## config.mk

```make
export PLATFORM = ihp-sg13g2
export DESIGN_NAME = result_drain_ctrl
export DESIGN_NICKNAME = d
export VERILOG_FILES = /design/src/rtl/result_pkg.sv /design/src/rtl/result_lane_writer.sv /design/src/rtl/result_drain_ctrl.sv
export SDC_FILE = /design/constraint.sdc
export NUM_CORES = 1
export LEC_CHECK = 0
export ABC_AREA = 1
export BUFFER_PORTS_ARGS = -buffer_cell sg13g2_buf_2
export CORE_ASPECT_RATIO = 0.75
export CORE_MARGIN = 20
export CORE_UTILIZATION = 30
export CTS_CLUSTER_SIZE = 8
export DETAILED_ROUTE_END_ITERATION = 7
export SETUP_SLACK_MARGIN = 0.2
export SYNTH_ARGS = -nofsm -noshare
export SYNTH_HDL_FRONTEND = slang
export SYNTH_SLANG_ARGS = --single-unit
```

## constraint.sdc

```tcl
create_clock -name clk -period 2.07 [get_ports clk]
set_input_delay 0.3105 -clock clk [delete_from_list [all_inputs] [get_ports clk]]
set_output_delay 0.3105 -clock clk [all_outputs]
set_load 0.005 [all_outputs]
```

## src/rtl/result_pkg.sv

```systemverilog
// Shared constants and types for the result collection / drain slice.
// Sizes here set the lane count, per-lane depth and word width.
package result_pkg;

  localparam int DATA_W    = 32;
  localparam int NUM_LANES = 4;
  localparam int DEPTH     = 4;

  localparam int NUM_WORDS = NUM_LANES * DEPTH;
  localparam int IDX_W     = $clog2(NUM_WORDS);
  localparam int PTR_W     = $clog2(DEPTH + 1);

  typedef enum logic [1:0] {
    IDLE,
    COLLECT,
    DRAIN,
    DONE
  } drain_state_t;

  typedef logic [DATA_W-1:0] result_word_t;

endpackage

```

## src/rtl/result_lane_writer.sv

```systemverilog
// One result lane: fill pointer, ready generation, write strobe
// and overflow detection for a single row of the core.
import result_pkg::*;

module result_lane_writer (
  input  logic             clk,
  input  logic             reset,
  input  logic             clear,
  input  logic             collect,
  input  logic             drain,
  input  logic             lane_valid,
  output logic             lane_ready,
  output logic             wr_en,
  output logic             last,
  output logic             ovf,
  output logic [PTR_W-1:0] ptr
);

  logic full;

  assign full       = (ptr == PTR_W'(DEPTH));
  assign lane_ready = collect & ~full;
  assign wr_en      = lane_valid & lane_ready;

  // Lane is full now or becomes full at this edge.
  assign last = full |
    (wr_en & (ptr == PTR_W'(DEPTH - 1)));

  assign ovf = lane_valid &
    ((collect & full) | drain);

  always_ff @(posedge clk) begin
    if (reset) begin
      ptr <= '0;
    end else if (clear) begin
      ptr <= '0;
    end else if (wr_en) begin
      ptr <= ptr + 1'b1;
    end
  end

endmodule

```

## src/rtl/result_drain_ctrl.sv

```systemverilog
// Collects per-lane results into a store, then streams it out.
// Define RESULT_DRAIN_TRANSPOSE_EN for column-major drain order.
import result_pkg::*;

module result_drain_ctrl (
  input  logic                               clk,
  input  logic                               reset,
  input  logic                               start,
  input  logic [NUM_LANES-1:0]               lane_valid,
  input  logic [NUM_LANES-1:0][DATA_W-1:0]   lane_data,
  output logic [NUM_LANES-1:0]               lane_ready,
  output logic                               out_valid,
  output logic [DATA_W-1:0]                  out_data,
  output logic [IDX_W-1:0]                   out_index,
  input  logic                               out_ready,
  output logic                               busy,
  output logic                               done,
  output logic                               overflow_err
);

  drain_state_t state, state_nxt;

  result_word_t store [NUM_WORDS];

  logic [IDX_W-1:0] k;
  logic [IDX_W-1:0] addr;

  logic [NUM_LANES-1:0]            wr_en;
  logic [NUM_LANES-1:0]            last;
  logic [NUM_LANES-1:0]            ovf;
  logic [NUM_LANES-1:0][PTR_W-1:0] ptr;

  logic arm;
  logic collect_st;
  logic drain_st;
  logic xfer;
  logic last_xfer;

  assign arm        = (state == IDLE) & start;
  assign collect_st = (state == COLLECT);
  assign drain_st   = (state == DRAIN);
  assign xfer       = drain_st & out_ready;
  assign last_xfer  = xfer &
    (k == IDX_W'(NUM_WORDS - 1));

  for (genvar g = 0; g < NUM_LANES; g++) begin : g_lane
    result_lane_writer u_lane (
      .clk        (clk),
      .reset      (reset),
      .clear      (arm),
      .collect    (collect_st),
      .drain      (drain_st),
      .lane_valid (lane_valid[g]),
      .lane_ready (lane_ready[g]),
      .wr_en      (wr_en[g]),
      .last       (last[g]),
      .ovf        (ovf[g]),
      .ptr        (ptr[g])
    );
  end

`ifdef RESULT_DRAIN_TRANSPOSE_EN
  // Column-major: walk one entry from every lane before advancing.
  assign addr = IDX_W'(
    (int'(k) % NUM_LANES) * DEPTH +
    (int'(k) / NUM_LANES));
`else
  assign addr = k;
`endif

  always_ff @(posedge clk) begin
    if (reset) begin
      state <= IDLE;
    end else begin
      state <= state_nxt;
    end
  end

  always_comb begin
    state_nxt = state;
    unique case (state)
      IDLE:    if (start) state_nxt = COLLECT;
      COLLECT: if (&last) state_nxt = DRAIN;
      DRAIN:   if (last_xfer) state_nxt = DONE;
      DONE:    state_nxt = IDLE;
      default: state_nxt = IDLE;
    endcase
  end

  always_comb begin
    out_valid = drain_st;
    busy      = collect_st | drain_st;
    done      = (state == DONE);
    out_index = addr;
    out_data  = '0;
    if (drain_st) out_data = store[addr];
  end

  always_ff @(posedge clk) begin
    if (reset) begin
      k <= '0;
    end else if (arm || last_xfer) begin
      k <= '0;
    end else if (xfer) begin
      k <= k + 1'b1;
    end
  end

  always_ff @(posedge clk) begin
    if (reset) begin
      overflow_err <= 1'b0;
    end else if (arm) begin
      overflow_err <= 1'b0;
    end else if (|ovf) begin
      overflow_err <= 1'b1;
    end
  end

  // Store is data-only; contents are never reset.
  always_ff @(posedge clk) begin
    for (int i = 0; i < NUM_LANES; i++) begin
      if (wr_en[i]) begin
        store[IDX_W'(i * DEPTH) + IDX_W'(ptr[i])]
          <= lane_data[i];
      end
    end
  end

endmodule
```

## ihp-sg13g2_excerpts/config.mk

```make
# From ihp-sg13g2/config.mk (excerpt)
# The design's config.mk overrides what is set with ?=.
export DONT_USE_CELLS += \
sg13g2_lgcp_1 \
sg13g2_sighold \
sg13g2_slgcp_1 \
sg13g2_dfrbp_2
export IO_PLACER_V ?= Metal2
export IO_PLACER_H ?= Metal3
export MIN_ROUTING_LAYER    ?= Metal2
export MAX_ROUTING_LAYER    ?= Metal5
```

## ihp-sg13g2_excerpts/tech.lef

```lef
# From ihp-sg13g2/lef/sg13g2_tech.lef (excerpt)
LAYER Metal1
  TYPE ROUTING ;
  DIRECTION HORIZONTAL ;
  PITCH 0.42 ;
  WIDTH 0.16 ;
END Metal1
LAYER Metal2
  TYPE ROUTING ;
  DIRECTION VERTICAL ;
  PITCH 0.48 ;
  WIDTH 0.20 ;
END Metal2
LAYER Metal3
  TYPE ROUTING ;
  DIRECTION HORIZONTAL ;
  PITCH 0.42 ;
  WIDTH 0.20 ;
END Metal3
LAYER Metal4
  TYPE ROUTING ;
  DIRECTION VERTICAL ;
  PITCH 0.48 ;
  WIDTH 0.20 ;
END Metal4
LAYER Metal5
  TYPE ROUTING ;
  DIRECTION HORIZONTAL ;
  PITCH 0.42 ;
  WIDTH 0.20 ;
END Metal5
# From ihp-sg13g2/lef/sg13g2_stdcell.lef (excerpt)
SITE CoreSite
  CLASS CORE ;
  SIZE 0.48 BY 3.78 ;
END CoreSite
```

## ihp-sg13g2_excerpts/setRC.tcl

```tcl
# From ihp-sg13g2/setRC.tcl (excerpt)
# Resistance in kohm and capacitance in pF, per um of wire. Final timing uses extracted values instead.
set_layer_rc -layer Metal2 -resistance 2.53519E-03 -capacitance 1.69121E-04
set_layer_rc -layer Metal3 -resistance 1.54329E-03 -capacitance 1.82832E-04
set_layer_rc -layer Metal4 -resistance 6.31424E-04 -capacitance 1.66454E-04
set_layer_rc -layer Metal5 -resistance 6.84051E-04 -capacitance 8.57431E-05
set_wire_rc -signal -resistance 2.07259E-03 -capacitance 1.73072E-04
set_wire_rc -clock -resistance 2.48603E-03 -capacitance 1.44812E-04
```

## ihp-sg13g2_excerpts/cells.lib

```liberty
/* Parts of the Liberty data used for synthesis and timing (excerpt, values as in the source).
   Cells: for some kinds of gate, the type with the most instances after synthesis of the first run.
   It also covers part of the worst setup path after synthesis of the first run. Some of that path's
   arcs have their delay table, in full. The other tables are samples, cut to their first index
   points. Everything else is left out. */
/* ihp-sg13g2/lib/sg13g2_stdcell_typ_1p20V_25C.lib */
library (sg13g2_stdcell_typ_1p20V_25C) {
  delay_model : table_lookup;
  capacitive_load_unit (1,pf);
  leakage_power_unit : "1pW";
  time_unit : "1ns";
  voltage_unit : "1V";
  nom_temperature : 25;
  nom_voltage : 1.2;
  operating_conditions (sg13g2_stdcell_typ_1p20V_25C) {
    process : 1;
    temperature : 25;
    voltage : 1.2;
  }
  lu_table_template (TIMING_DELAY_7x7ds1) {
    variable_1 : input_net_transition;
    variable_2 : total_output_net_capacitance;
  }
  power_lut_template (passive_POWER_7x1ds1) {
    variable_1 : input_transition_time;
  }
  cell (sg13g2_a21oi_1) {
    area : 9.072;
    cell_leakage_power : 114.477;
    pin (Y) {
      direction : "output";
      function : "!((A1*A2)+B1)";
      max_capacitance : 0.3;
    }
    pin (A1) {
      direction : "input";
      capacitance : 0.00301392;
    }
    pin (A2) {
      direction : "input";
      capacitance : 0.00304949;
    }
    pin (B1) {
      direction : "input";
      capacitance : 0.00287829;
    }
  }
  cell (sg13g2_dfrbpq_1) {
    area : 48.9888;
    cell_leakage_power : 510.516;
    pin (Q) {
      direction : "output";
      function : "IQ";
      max_capacitance : 0.3;
    }
    pin (CLK) {
      direction : "input";
      capacitance : 0.00276968;
      internal_power () {
        rise_power (passive_POWER_7x1ds1) {
          index_1 ("0.0186, 0.0966, 0.174");
          values ( \
            "0.0110468, 0.0106605, 0.0106869" \
          );
        }
      }
    }
    pin (D) {
      direction : "input";
      capacitance : 0.00141962;
    }
    pin (RESET_B) {
      direction : "input";
      capacitance : 0.00508666;
    }
    ff (IQ,IQN) {
      clear : "RESET_B'";
      clocked_on : "CLK";
      next_state : "D";
    }
  }
  cell (sg13g2_inv_1) {
    area : 5.4432;
    cell_leakage_power : 63.0032;
    pin (Y) {
      direction : "output";
      function : "!(A)";
      max_capacitance : 0.3;
    }
    pin (A) {
      direction : "input";
      capacitance : 0.00286745;
    }
  }
  cell (sg13g2_inv_8) {
    area : 18.144;
    pin (Y) {
      direction : "output";
      function : "!(A)";
      max_capacitance : 2.4;
      timing () {
        related_pin : "A";
        timing_sense : negative_unate;
        timing_type : combinational;
        cell_rise (TIMING_DELAY_7x7ds1) {
          index_1 ("0.0186, 0.0966, 0.174, 0.3294, 0.6408, 1.263, 2.5074");
          index_2 ("0.001, 0.1872, 0.312, 0.5184, 0.864, 1.44, 2.4");
          values ( \
            "0.0163317, 0.0846279, 0.12808, 0.199868, 0.319812, 0.520044, 0.853016", \
            "0.0300496, 0.127015, 0.172225, 0.244338, 0.364367, 0.565383, 0.897713", \
            "0.0366033, 0.160663, 0.211124, 0.285928, 0.406703, 0.606652, 0.940107", \
            "0.0441293, 0.212411, 0.276005, 0.363332, 0.492021, 0.694798, 1.02802", \
            "0.0523154, 0.28743, 0.373348, 0.487656, 0.642536, 0.864862, 1.20697", \
            "0.0593359, 0.384414, 0.507394, 0.663035, 0.869787, 1.14378, 1.53119", \
            "0.062054, 0.504316, 0.679407, 0.904246, 1.1909, 1.56416, 2.05753" \
          );
        }
      }
    }
    pin (A) {
      direction : "input";
      capacitance : 0.0224507;
    }
  }
  cell (sg13g2_nand2_1) {
    area : 7.2576;
    cell_leakage_power : 81.2456;
    pin (Y) {
      direction : "output";
      function : "!(A*B)";
      max_capacitance : 0.3;
    }
    pin (A) {
      direction : "input";
      capacitance : 0.00288593;
    }
    pin (B) {
      direction : "input";
      capacitance : 0.00297812;
    }
  }
  cell (sg13g2_nor2b_2) {
    area : 12.7008;
    pin (Y) {
      direction : "output";
      function : "!(A+!B_N)";
      max_capacitance : 0.6;
      timing () {
        related_pin : "A";
        timing_sense : negative_unate;
        timing_type : combinational;
        cell_rise (TIMING_DELAY_7x7ds1) {
          index_1 ("0.0186, 0.0966, 0.174, 0.3294, 0.6408, 1.263, 2.5074");
          index_2 ("0.001, 0.0468, 0.078, 0.1296, 0.216, 0.36, 0.6");
          values ( \
            "0.0307219, 0.166918, 0.257092, 0.405377, 0.653767, 1.06762, 1.75655", \
            "0.0513053, 0.202243, 0.292557, 0.441398, 0.690123, 1.10406, 1.79484", \
            "0.0617032, 0.235822, 0.327424, 0.476224, 0.724669, 1.13937, 1.82792", \
            "0.0761514, 0.293664, 0.394833, 0.548381, 0.797729, 1.21153, 1.90119", \
            "0.0947806, 0.380969, 0.505954, 0.681406, 0.944173, 1.36145, 2.05083", \
            "0.118572, 0.500238, 0.662401, 0.883606, 1.19224, 1.64553, 2.34493", \
            "0.148311, 0.654464, 0.874507, 1.16672, 1.56439, 2.11179, 2.89584" \
          );
        }
      }
    }
    pin (A) {
      direction : "input";
      capacitance : 0.00567165;
    }
    pin (B_N) {
      direction : "input";
      capacitance : 0.00268047;
    }
  }
  cell (sg13g2_o21ai_1) {
    area : 9.072;
    cell_leakage_power : 126.64;
    pin (Y) {
      direction : "output";
      function : "!((A1+A2)*B1)";
      max_capacitance : 0.3;
    }
    pin (A1) {
      direction : "input";
      capacitance : 0.00337155;
    }
    pin (A2) {
      direction : "input";
      capacitance : 0.0033406;
    }
    pin (B1) {
      direction : "input";
      capacitance : 0.00320963;
    }
  }
}
```

**Yosys cells after proc, flatten, opt, wreduce, memory -nomap -nowiden**

Memory sizes are Yosys's and may differ from the RTL's. A register that Yosys moved wholly into a read port is not among the register bits.
Cells that the tools add are included.
Widths: inputs -> output; s select.

- Register bits: 19
- Bits in latches: 0
- Bits in writable memories: 512
- ROM bits: 0
- Input bits: 136
- Output and inout bits: 44
- Word-level logic and storage cells: 89
- Memories: 1

Memory list:

| name | depth | width | rd ports | clocked after memory_dff | wr ports | RTL line | source |
|---|---|---|---|---|---|---|---|
| store | 16 | 32 | 1 | 1 | 4 | result_drain_ctrl.sv:23 | `result_word_t store [NUM_WORDS];` |

- Add/sub/neg operators: 8
- Multiply operators: 0
- Divide/modulo/power cells: 0
- Order comparisons: 0
- Equality and inequality tests: 15
- Shift-type cells: 0
- Multiplexer cells: 15
- Bitwise operators: 36
- Reductions and logical operators: 7

Operators by type and width:

| kind | count |
|---|---|
| $mux 32 | 1 |
| $and 1x1->1 | 23 |
| $add 3x1->3 const B | 4 |
| $eq 3x2->1 const B | 4 |
| $eq 3x3->1 const B | 4 |
| $or 1x1->1 | 9 |
| $add 4x3->4 const A | 2 |
| $mux 1 | 8 |
| $mux 4 | 2 |
| $pmux 2 s4 | 1 |
| $mux 2 | 3 |
| $add 3x3->4 const A | 1 |
| $add 4x1->4 const B | 1 |
| $eq 2x2->1 const B | 2 |
| $eq 4x4->1 const B | 1 |
| $ne 2x1->1 const B | 2 |
| $not 1->1 | 4 |
| $reduce_and 4->1 | 1 |
| $reduce_or 2->1 | 2 |
| $reduce_or 4->1 | 1 |
| $reduce_and 3->1 | 1 |
| $eq 2x1->1 const B | 1 |
| $logic_not 2->1 | 1 |
| $ne 2x2->1 const B | 1 |
| $logic_or 1x1->1 | 1 |

**Depth between registers and ports, before layout**

Gate-level depths: netlist of the first run.

- Depth in word-level cells: 9
- Depth in mapped cells: 16

**Modules after synthesis**

From an unflattened synthesis of the first run, not the netlist that was laid out.

- Cells, all modules: 4807
- Area total of the unflattened synthesis: 62020.2 µm²

Modules (own cells, without submodules):

| module | instances | cells an instance | area an instance (µm²) | seq. area each (µm²) |
|---|---|---|---|---|
| result_drain_ctrl | 1 | 4667 | 60387.2 | 25621.1 |
| result_lane_writer | 4 | 35 | 408.2 | 147.0 |

**Least setup slack after synthesis of the first run**

No wires, ideal clock.

- Kind: register to register
- Start point: reg state[1]
- End point: mem store[15][10] (netlist bit)
- Arrival time: 1202 ps
- Setup slack: 746 ps
- Stages on the path, launching flop included: 15
- Buffers on the path: 6
- Period minus slack after synthesis: 1324 ps
- Path through: dfrbpq_1 -> buf_16 -> nor2_2 -> buf_8 -> nand3_1 -> nor2b_2 -> buf_8 -> nand2_2 -> buf_8 -> inv_8 -> nor2_2 -> buf_16 -> buf_16 -> a21oi_2 -> a21oi_2

RTL lines:

| what | RTL line | source |
|---|---|---|
| start: declaration | result_drain_ctrl.sv:21 | `drain_state_t state, state_nxt;` |
| start signal: assignment | result_drain_ctrl.sv:75 | `state <= state_nxt;` |
| end: declaration | result_drain_ctrl.sv:23 |  |

**Cells and area after synthesis of the first run, for the excerpt's cell types**

Instances and area:

| cell type | count | area (µm²) |
|---|---|---|
| o21ai_1 | 892 | 8092.2 |
| nand2_1 | 776 | 5631.9 |
| dfrbpq_1 | 535 | 26209.0 |
| a21oi_1 | 420 | 3810.2 |
| inv_1 | 409 | 2226.3 |
| inv_8 | 4 | 72.6 |
| nor2b_2 | 2 | 25.4 |
| other types (25) | 1294 | 14030.7 |
| total | 4332 | 60098.3 |

**Worst setup path after synthesis of the first run, arc by arc**

No wires, ideal clock.

- Kind: register to register
- Clock arrival at the launching flip-flop: 0.0000 ns

Arc by arc:

| cell type | arc | edge in and out | input transition (ns) | fanout | load capacitance (pF) | cell delay (ns) | output arrival (ns) |
|---|---|---|---|---|---|---|---|
| dfrbpq_1 | CLK to Q | rise to fall | 0.0000 | 1 | 0.0168 | 0.1839 | 0.1839 |
| buf_16 | A to X | fall to fall | 0.0597 | 5 | 0.0371 | 0.0891 | 0.2730 |
| nor2_2 | A to Y | fall to rise | 0.0243 | 1 | 0.0087 | 0.0643 | 0.3373 |
| buf_8 | A to X | rise to rise | 0.0538 | 7 | 0.0212 | 0.0809 | 0.4182 |
| nand3_1 | C to Y | rise to fall | 0.0257 | 3 | 0.0112 | 0.1214 | 0.5396 |
| nor2b_2 | A to Y | fall to rise | 0.1172 | 1 | 0.0087 | 0.0805 | 0.6201 |
| buf_8 | A to X | rise to rise | 0.0701 | 5 | 0.0286 | 0.0917 | 0.7118 |
| nand2_2 | A to Y | rise to fall | 0.0299 | 1 | 0.0084 | 0.0476 | 0.7594 |
| buf_8 | A to X | fall to fall | 0.0400 | 6 | 0.0384 | 0.0864 | 0.8459 |
| inv_8 | A to Y | fall to rise | 0.0305 | 7 | 0.0261 | 0.0282 | 0.8741 |
| nor2_2 | B to Y | rise to fall | 0.0231 | 1 | 0.0168 | 0.0413 | 0.9154 |
| buf_16 | A to X | fall to fall | 0.0419 | 6 | 0.0987 | 0.0916 | 1.0070 |
| buf_16 | A to X | fall to fall | 0.0349 | 10 | 0.0550 | 0.0805 | 1.0875 |
| a21oi_2 | B1 to Y | fall to rise | 0.0267 | 1 | 0.0062 | 0.0585 | 1.1460 |
| a21oi_2 | A2 to Y | rise to fall | 0.0583 | 1 | 0.0014 | 0.0559 | 1.2019 |

- Arrival time: 1.2019 ns
- Data required time: 1.9481 ns
- Setup slack: 0.7462 ns

==> results.sh, run 1 <==
export IMPL_synth_cell_type_count=32
export IMPL_ys_flop_type="dfrbpq_1"
export IMPL_critPathKind="flop to output port"
export IMPL_synth_common_cells="o21ai_1, nand2_1, dfrbpq_1"
export IMPL_cpMostUsedCell="buf_16"
export IMPL_vias_per_cell=5.873
export IMPL_drc=0
export IMPL_rsz0062_at_grt="true"
export IMPL_min_period_over_period_pct=92.24
export IMPL_slowest_delay_ns=0.24
export IMPL_crit_path_cell_trace="inv_4 -> buf_16 -> buf_16 -> buf_16 -> buf_16 -> buf_16 -> o21ai_1 -> nand3_1 -> nand3_1 -> a21oi_2 -> buf_2"
export IMPL_skew_ns=0.01317
export IMPL_p_per_area_nw_per_um2=438.7
export IMPL_start_util_pct=30.48
export IMPL_grt_pass1_wl_um=236600
export IMPL_synth_most_common_cell="o21ai_1"
export IMPL_die_w_um=556.8
export IMPL_io_buffers=179
export IMPL_synth_top_area_share_pct=43.61
export IMPL_finalSetupTns_ns=0
export IMPL_insertion_delay_ns=0.35
export IMPL_clkTransAtPathRegs_ns=0.03
export IMPL_ant_nets=0
export IMPL_yosysSeqAreaShare_pct=43.61
export IMPL_clk_path_buf_depth=3
export IMPL_r2r_start="state[0]$_SDFFE_PP0P_"
export IMPL_min_period_ns=1.909
export IMPL_path_max_fanout=7
export IMPL_pin_count=180
export IMPL_ys_ff_latch=535
export IMPL_rows=101
export IMPL_setup_violations=0
export IMPL_hp_class="primary input to flop"
export IMPL_worstMarginPinSlew_ns=0.4500
export IMPL_holdPathStages=4
export IMPL_drv_fanout=1
export IMPL_drtPass1Iterations=5
export IMPL_wl_um=166600
export IMPL_slowest_stage="dfrbpq_2"
export IMPL_vias=31250
export IMPL_die_y_um=427.6
export IMPL_grt_ovfl_total=0
export IMPL_yosysWarnings=1
export IMPL_clock_sinks=535
export IMPL_globalplace_congestion=0.5040
export IMPL_syn_to_final_growth_pct=20.44
export IMPL_fmax_mhz=523.8
export IMPL_antennaDiodeCount=0
export IMPL_syn_avg_cell_area_um2=13.87
export IMPL_synth_area_leaders="dfrbpq_1, o21ai_1, nand2_1, a21oi_1, inv_1"
export IMPL_first_iter_violations=2020
export IMPL_numCtsBuffers=84
export IMPL_root_buffer="buf_16"
export IMPL_peakVddDrop_mv=32.80
export IMPL_synthCells=4332
export IMPL_fillerInstances=12650
export IMPL_final_max_slew_viol_count=0
export IMPL_hpwl_um=137300
export IMPL_max_slew_margin_pct=82.05
export IMPL_die_area_um2=238100
export IMPL_mappedNetlistArea_um2=60100
export IMPL_final_hold_viol_count=0
export IMPL_htree_levels=4
export IMPL_endpoint_kind="output port"
export IMPL_grt_pass1_vias=30300
export IMPL_cts_tree="built"
export IMPL_rrSetupSlack_ns=0.31
export IMPL_startpoint_type="flop"
export IMPL_crit_end="out_data[7]"
export IMPL_violations="fanout limit"
export IMPL_cp_data_required_time_ns=1.76
export IMPL_wl_per_cell_um=31.31
export IMPL_maxCapViolCount=0
export IMPL_nWellTaps=0
export IMPL_grtUsageTotal_pct=8.764
export IMPL_fin_nets=5445
export IMPL_synth_area_leader_cell="dfrbpq_1"
export IMPL_core_area_um2=197200
export IMPL_p_total_uw=31750
export IMPL_crit_arrival_ns=1.60
export IMPL_grt_start_max_net_pins=17
export IMPL_worst_r2r_path_depth=11
export IMPL_drive_gt1_share_pct=17.95
export IMPL_reg2reg_to="store[13][26]$_DFFE_PP_"
export IMPL_p_leak_uw=8.241
export IMPL_antenna_found_initial=2
export IMPL_status="finished with violations"
-- flip-flops by register name (all words and copies together), names as in the netlist, named ones only --
| name | flops |
|---|---|
| out_index | 4 |
| store | 512 |
| state | 2 |
| g_lane.u_lane.ptr | 12 |
| overflow_err | 1 |
-- per-layer routing --
metal | track usage (%) | share of wire (%) | wire [um]
Metal3 | 16.79 | 52 | 85860
Metal4 | 0.3116 | 4.6 | 7693
Metal5 | 0.02254 | 0.16 | 264
Metal2 | 17.98 | 44 | 72810
-- worst max-delay path: cells and delay by family (launching register included) --
| family | cells | cell delay (ns) |
|---|---|---|
| AO/OA/AOI/OAI | 2 | 0.19 |
| AND/OR/NAND/NOR | 2 | 0.24 |
| flip-flops | 1 | 0.24 |
| buffers and inverters | 7 | 0.57 |
-- cell usage in the layout (no fill, tap or decap), drive strengths merged, types with 4 or more instances in the layout --
cell type,instances
nor4,4
a21o,4
nor3,45
dfrbpq,535
nor2b,4
tiehi,535
nand2,953
o21ai,892
nand3b,4
a21oi,505
inv,422
nand3,227
nand2b,68
buf,870
nor2,246
-- cell families after synthesis --
kind of cell           count (synthesis)  share of synthesized area [%]
AO/OA/AOI/OAI                       1403                          21.98
flip-flops                           535                          43.61
other                                  1                        0.01208
buffers and inverters                837                          13.27
AND/OR/NAND/NOR                     1556                          21.13
-- area by class of cell --
| type | count | area [um^2] | area share, % |
|---|---|---|---|
| multi-input combinational | 2959 | 26500 | 36.61 |
| sequential | 535 | 26220 | 36.22 |
| timing repair buffer | 773 | 8972 | 12.40 |
| inverter | 421 | 2408 | 3.326 |
| clock inverter | 1 | 5.443 | 0.007520 |
| clock buffer | 97 | 4400 | 6.079 |
| tie | 535 | 3883 | 5.364 |
-- how the worst min path moves through the flow --
stage | start | slack [ns] | endpoint
CTS | reset | 0.08 | state[0]$_SDFFE_PP0P_
floorplan | store[12][0]$_DFFE_PP_ | 0.27 | store[12][0]$_DFFE_PP_
finish | reset | 0.16 | state[1]$_SDFFE_PP0P_
detailed placement | store[12][8]$_DFFE_PP_ | 0.28 | store[12][8]$_DFFE_PP_
global route | reset | 0.07 | state[0]$_SDFFE_PP0P_
global placement | store[12][3]$_DFFE_PP_ | 0.28 | store[12][3]$_DFFE_PP_
-- power by group --
part / switching (uW) / total [uW] / internal (uW)
sequential: 748 / 17500 / 16700
clock: 3440 / 10200 / 6800
combinational: 2490 / 4020 / 1530
total: 6680 / 31800 / 25100
-- per-stage QoR --
| stage | cell area [um^2] | cells | util [%] | hold WS (ns) | setup WS [ns] |
|---|---|---|---|---|---|
| 2_1_floorplan | 63970 | 4866 | - | 0.2657 | 0.7462 |
| 3_3_place_gp | 64900 | 5182 | 32.92 | 0.2755 | 0.1726 |
| 3_5_place_dp | 64920 | 5185 | 32.93 | 0.2788 | 0.1896 |
| 4_1_cts | 71350 | 5300 | 36.19 | 0.07740 | 0.1149 |
| 5_1_grt | 72380 | 5321 | 36.71 | 0.06685 | 0.001466 |
| 6_report | 72380 | 5321 | 36.71 | 0.1612 | 0.1607 |
-- repair_timing --
action,CTS,global route
hold buffers,0,0
resized for setup,294,103
pin swaps,112,83
endpoints found under the setup margin,40,134
setup buffers,17,21
No activity file was read; power rests on OpenSTA's default activity.
==> run 2, diff against run 1 <==
--- a/config.mk
+++ b/config.mk
@@ -5,13 +5,13 @@
 export SDC_FILE = /design/constraint.sdc
 export NUM_CORES = 1
 export LEC_CHECK = 0
-export ABC_AREA = 1
 export BUFFER_PORTS_ARGS = -buffer_cell sg13g2_buf_2
 export CORE_ASPECT_RATIO = 0.75
 export CORE_MARGIN = 20
 export CORE_UTILIZATION = 30
 export CTS_CLUSTER_SIZE = 8
 export DETAILED_ROUTE_END_ITERATION = 7
+export GPL_TIMING_DRIVEN = 0
 export SETUP_SLACK_MARGIN = 0.2
 export SYNTH_ARGS = -nofsm -noshare
 export SYNTH_HDL_FRONTEND = slang
==> run 2 against run 1 <==
  * The flow finishes with violations (fanout limit, setup timing)
  * Critical path type unchanged
  * Count of clock-buffer cells in the layout stayed put
  * Wire length is 14% higher
  * Largest power group unchanged
  * Sequential cell count stayed put
  * Clock skew is 0.0037 ns higher
  * Setup slack worse by 0.24 ns
  * Sequential power is 5% lower
  * Worst hold slack better by 0.055 ns
  * Via count is 22% lower
  * Largest cell class is now sequential cells
  * Critical path depth is 1 lower
==> results.sh, run 2 <==
export IMPL_drc=0
export IMPL_crit_arrival_ns=1.84
export IMPL_p_per_area_nw_per_um2=434.3
export IMPL_reg2reg_to="store[14][20]$_DFFE_PP_"
export IMPL_start_util_pct=30.49
export IMPL_syn_to_final_growth_pct=25.55
export IMPL_syn_avg_cell_area_um2=19.93
export IMPL_critPathKind="flop to output port"
export IMPL_fin_nets=3782
export IMPL_p_sw_share_pct=17.99
export IMPL_min_period_over_period_pct=104.1
export IMPL_die_area_um2=217100
export IMPL_holdPathStages=3
export IMPL_synth_most_common_cell="mux2_1"
export IMPL_worst_hold_slack_ns=0.2163
export IMPL_slowest_stage="nand3_1"
export IMPL_largest_reg_flops=512
export IMPL_placed_area_um2=60050
export IMPL_endpoint_kind="output port"
export IMPL_nWellTaps=0
export IMPL_insertion_delay_ns=0.34
export IMPL_wl_um=189100
export IMPL_final_hold_viol_count=0
export IMPL_vias_per_cell=6.625
export IMPL_min_to="g_lane[1].u_lane.ptr[0]$_SDFFE_PP0P_"
export IMPL_synthCells=2727
export IMPL_path_max_fanout=8
export IMPL_clock_sinks=535
export IMPL_final_cell_area_um2=68220
export IMPL_grt_start_max_net_pins=17
export IMPL_cts_tree="built"
export IMPL_first_iter_violations=1856
export IMPL_hpwl_um=147500
export IMPL_p_leak_uw=7.404
export IMPL_vias=24230
export IMPL_synth_area_leaders="dfrbpq_1, mux2_1, mux4_1, a21oi_1, o21ai_1"
export IMPL_rsz0062_at_grt="true"
export IMPL_clk_path_buf_depth=3
export IMPL_worst_r2r_path_depth=12
export IMPL_status="finished with violations"
export IMPL_die_w_um=531.4
export IMPL_layout_commonest_cell="mux2_1"
export IMPL_antennaDiodeCount=0
export IMPL_fillerInstances=10700
export IMPL_p_total_uw=29630
export IMPL_final_cell_mix="mux2_1, tiehi, dfrbpq_1, a21oi_1, buf_2"
export IMPL_pin_count=180
export IMPL_yosysSeqAreaShare_pct=48.24
export IMPL_max_slew_margin_pct=83.81
export IMPL_path_depth=10
export IMPL_core_area_um2=178200
export IMPL_synth_top_area_share_pct=48.24
export IMPL_crit_path_cell_trace="buf_8 -> buf_8 -> buf_8 -> buf_8 -> nor2_2 -> buf_4 -> buf_8 -> nand3_1 -> o21ai_1 -> buf_2"
export IMPL_violations="fanout limit, setup timing"
export IMPL_hp_class="primary input to flop"
export IMPL_skew_ns=0.01691
export IMPL_crit_family="buffers and inverters"
export IMPL_startpoint_type="flop"
export IMPL_globalplace_congestion=0.5043
export IMPL_min_from="lane_valid[1]"
export IMPL_ys_flop_type="dfrbpq_1"
export IMPL_slowest_delay_ns=0.27
export IMPL_rrSetupSlack_ns=0.24
export IMPL_fin_cells=3658
export IMPL_drv_fanout=1
export IMPL_synth_cell_type_count=35
export IMPL_finalSetupTns_ns=-0.4766
export IMPL_synth_area_leader_cell="dfrbpq_1"
export IMPL_setup_violations=13
export IMPL_grtUsageTotal_pct=10.96
export IMPL_yosysWarnings=1
export IMPL_p_int_uw=24290
export IMPL_power_frac_comb_pct=9.0
export IMPL_switchingPower_uw=5331
export IMPL_drtPass1Iterations=5
export IMPL_drive_gt1_share_pct=16.18
export IMPL_root_buffer="buf_16"
export IMPL_r2r_start="state[0]$_SDFFE_PP0P_"
export IMPL_clkTransAtPathRegs_ns=0.03
export IMPL_worstMarginPinSlew_ns=0.4060
export IMPL_ant_nets=0
export IMPL_peakVddDrop_mv=12.10
export IMPL_seqPwrFrac_pct=55.9
export IMPL_grt_pass1_vias=24440
export IMPL_numCtsBuffers=84
export IMPL_rows=96
export IMPL_ys_ff_latch=535
export IMPL_final_max_slew_viol_count=0
export IMPL_pwr_share_clk_pct=35.1
export IMPL_die_y_um=408.6
export IMPL_htree_levels=4
export IMPL_cp_data_required_time_ns=1.76
export IMPL_min_period_ns=2.154
export IMPL_setup_ws_ns=-0.08414
export IMPL_io_buffers=48
export IMPL_dp_cells=3502
export IMPL_cpMostUsedCell="buf_8"
export IMPL_grt_ovfl_total=0
export IMPL_synth_common_cells="mux2_1, dfrbpq_1, a21oi_1"
export IMPL_maxCapViolCount=0
export IMPL_grt_pass1_wl_um=249100
export IMPL_path_buf_inv=7
export IMPL_antenna_found_initial=4
export IMPL_mappedNetlistArea_um2=54340
export IMPL_wl_per_cell_um=51.70
export IMPL_fmax_mhz=464.2
==> run 2: area by class of cell <==
type,instances,area [um^2],share of cell area [%]
tie,535,3883,5.692
multi-input combinational,1791,24370,35.72
clock buffer,97,4400,6.450
inverter,26,166.9,0.2447
buffer,374,4667,6.841
timing repair buffer,299,4511,6.612
sequential,535,26220,38.43
clock inverter,1,5.443,0.007979
==> run 2: worst register-to-register path, delay by kind of cell (launching register included) <==
| family | cells | stage delay [ns] |
|---|---|---|
| AO/OA/AOI/OAI | 1 | 0.07 |
| buffers and inverters | 8 | 1.07 |
| flip-flops | 1 | 0.18 |
| AND/OR/NAND/NOR | 3 | 0.37 |
==> run 2: timing repair <==
item,4_1_cts,5_1_grt
hold buffers,1,0
endpoints found under the hold margin,1,0
gates resized for setup,404,119
setup buffers,36,21
pin swaps,33,40
endpoints found under the setup margin,397,260
gates cloned,0,0
==> run 2: worst max-delay path by stage <==
stage	endpoint
floorplan	out_data[1]
global placement	out_data[31]
detailed placement	out_data[12]
CTS	out_data[23]
global route	out_data[10]
finish	out_data[23]
==> run 2: logic make-up (layout without fill, tap and decap cells) <==
kind of cell	Yosys count	after routing	share of synthesized area, %
compound gates	516	516	9.066
simple gates	588	588	9.133
other cells	1	535	0.01336
xor+xnor	8	8	0.2137
flops	535	535	48.24
buf+inv	400	797	7.139
mux	679	679	26.20
==> run 2: power groups by stage <==
stage | Combinational, uW | Sequential, uW | Clock, uW
after global routing | 2870 | 16700 | 10700
after floorplan | 1890 | 16400 | 0
after detailed placement | 2490 | 16700 | 0
after global placement | 2380 | 16600 | 0
final | 2680 | 16600 | 10400
after CTS | 2590 | 16500 | 10300
==> run 2: metrics by stage <==
stage	utilization (%)	setup WS, ns
after floorplan	-	0.6602
after CTS	37.78	-0.1321
after detailed placement	33.70	-0.9180
after global routing	38.29	-0.2209
final	38.29	-0.08414
after global placement	32.91	-0.1158
==> run 2: layer usage <==
metal	GRT usage [%]	routed length (um)	up-vias
Metal1	-	-	11410
Metal2	20.40	73930	11410
Metal3	21.20	98450	1241
Metal4	0.9124	10950	174
Metal5	1.076	5797	-
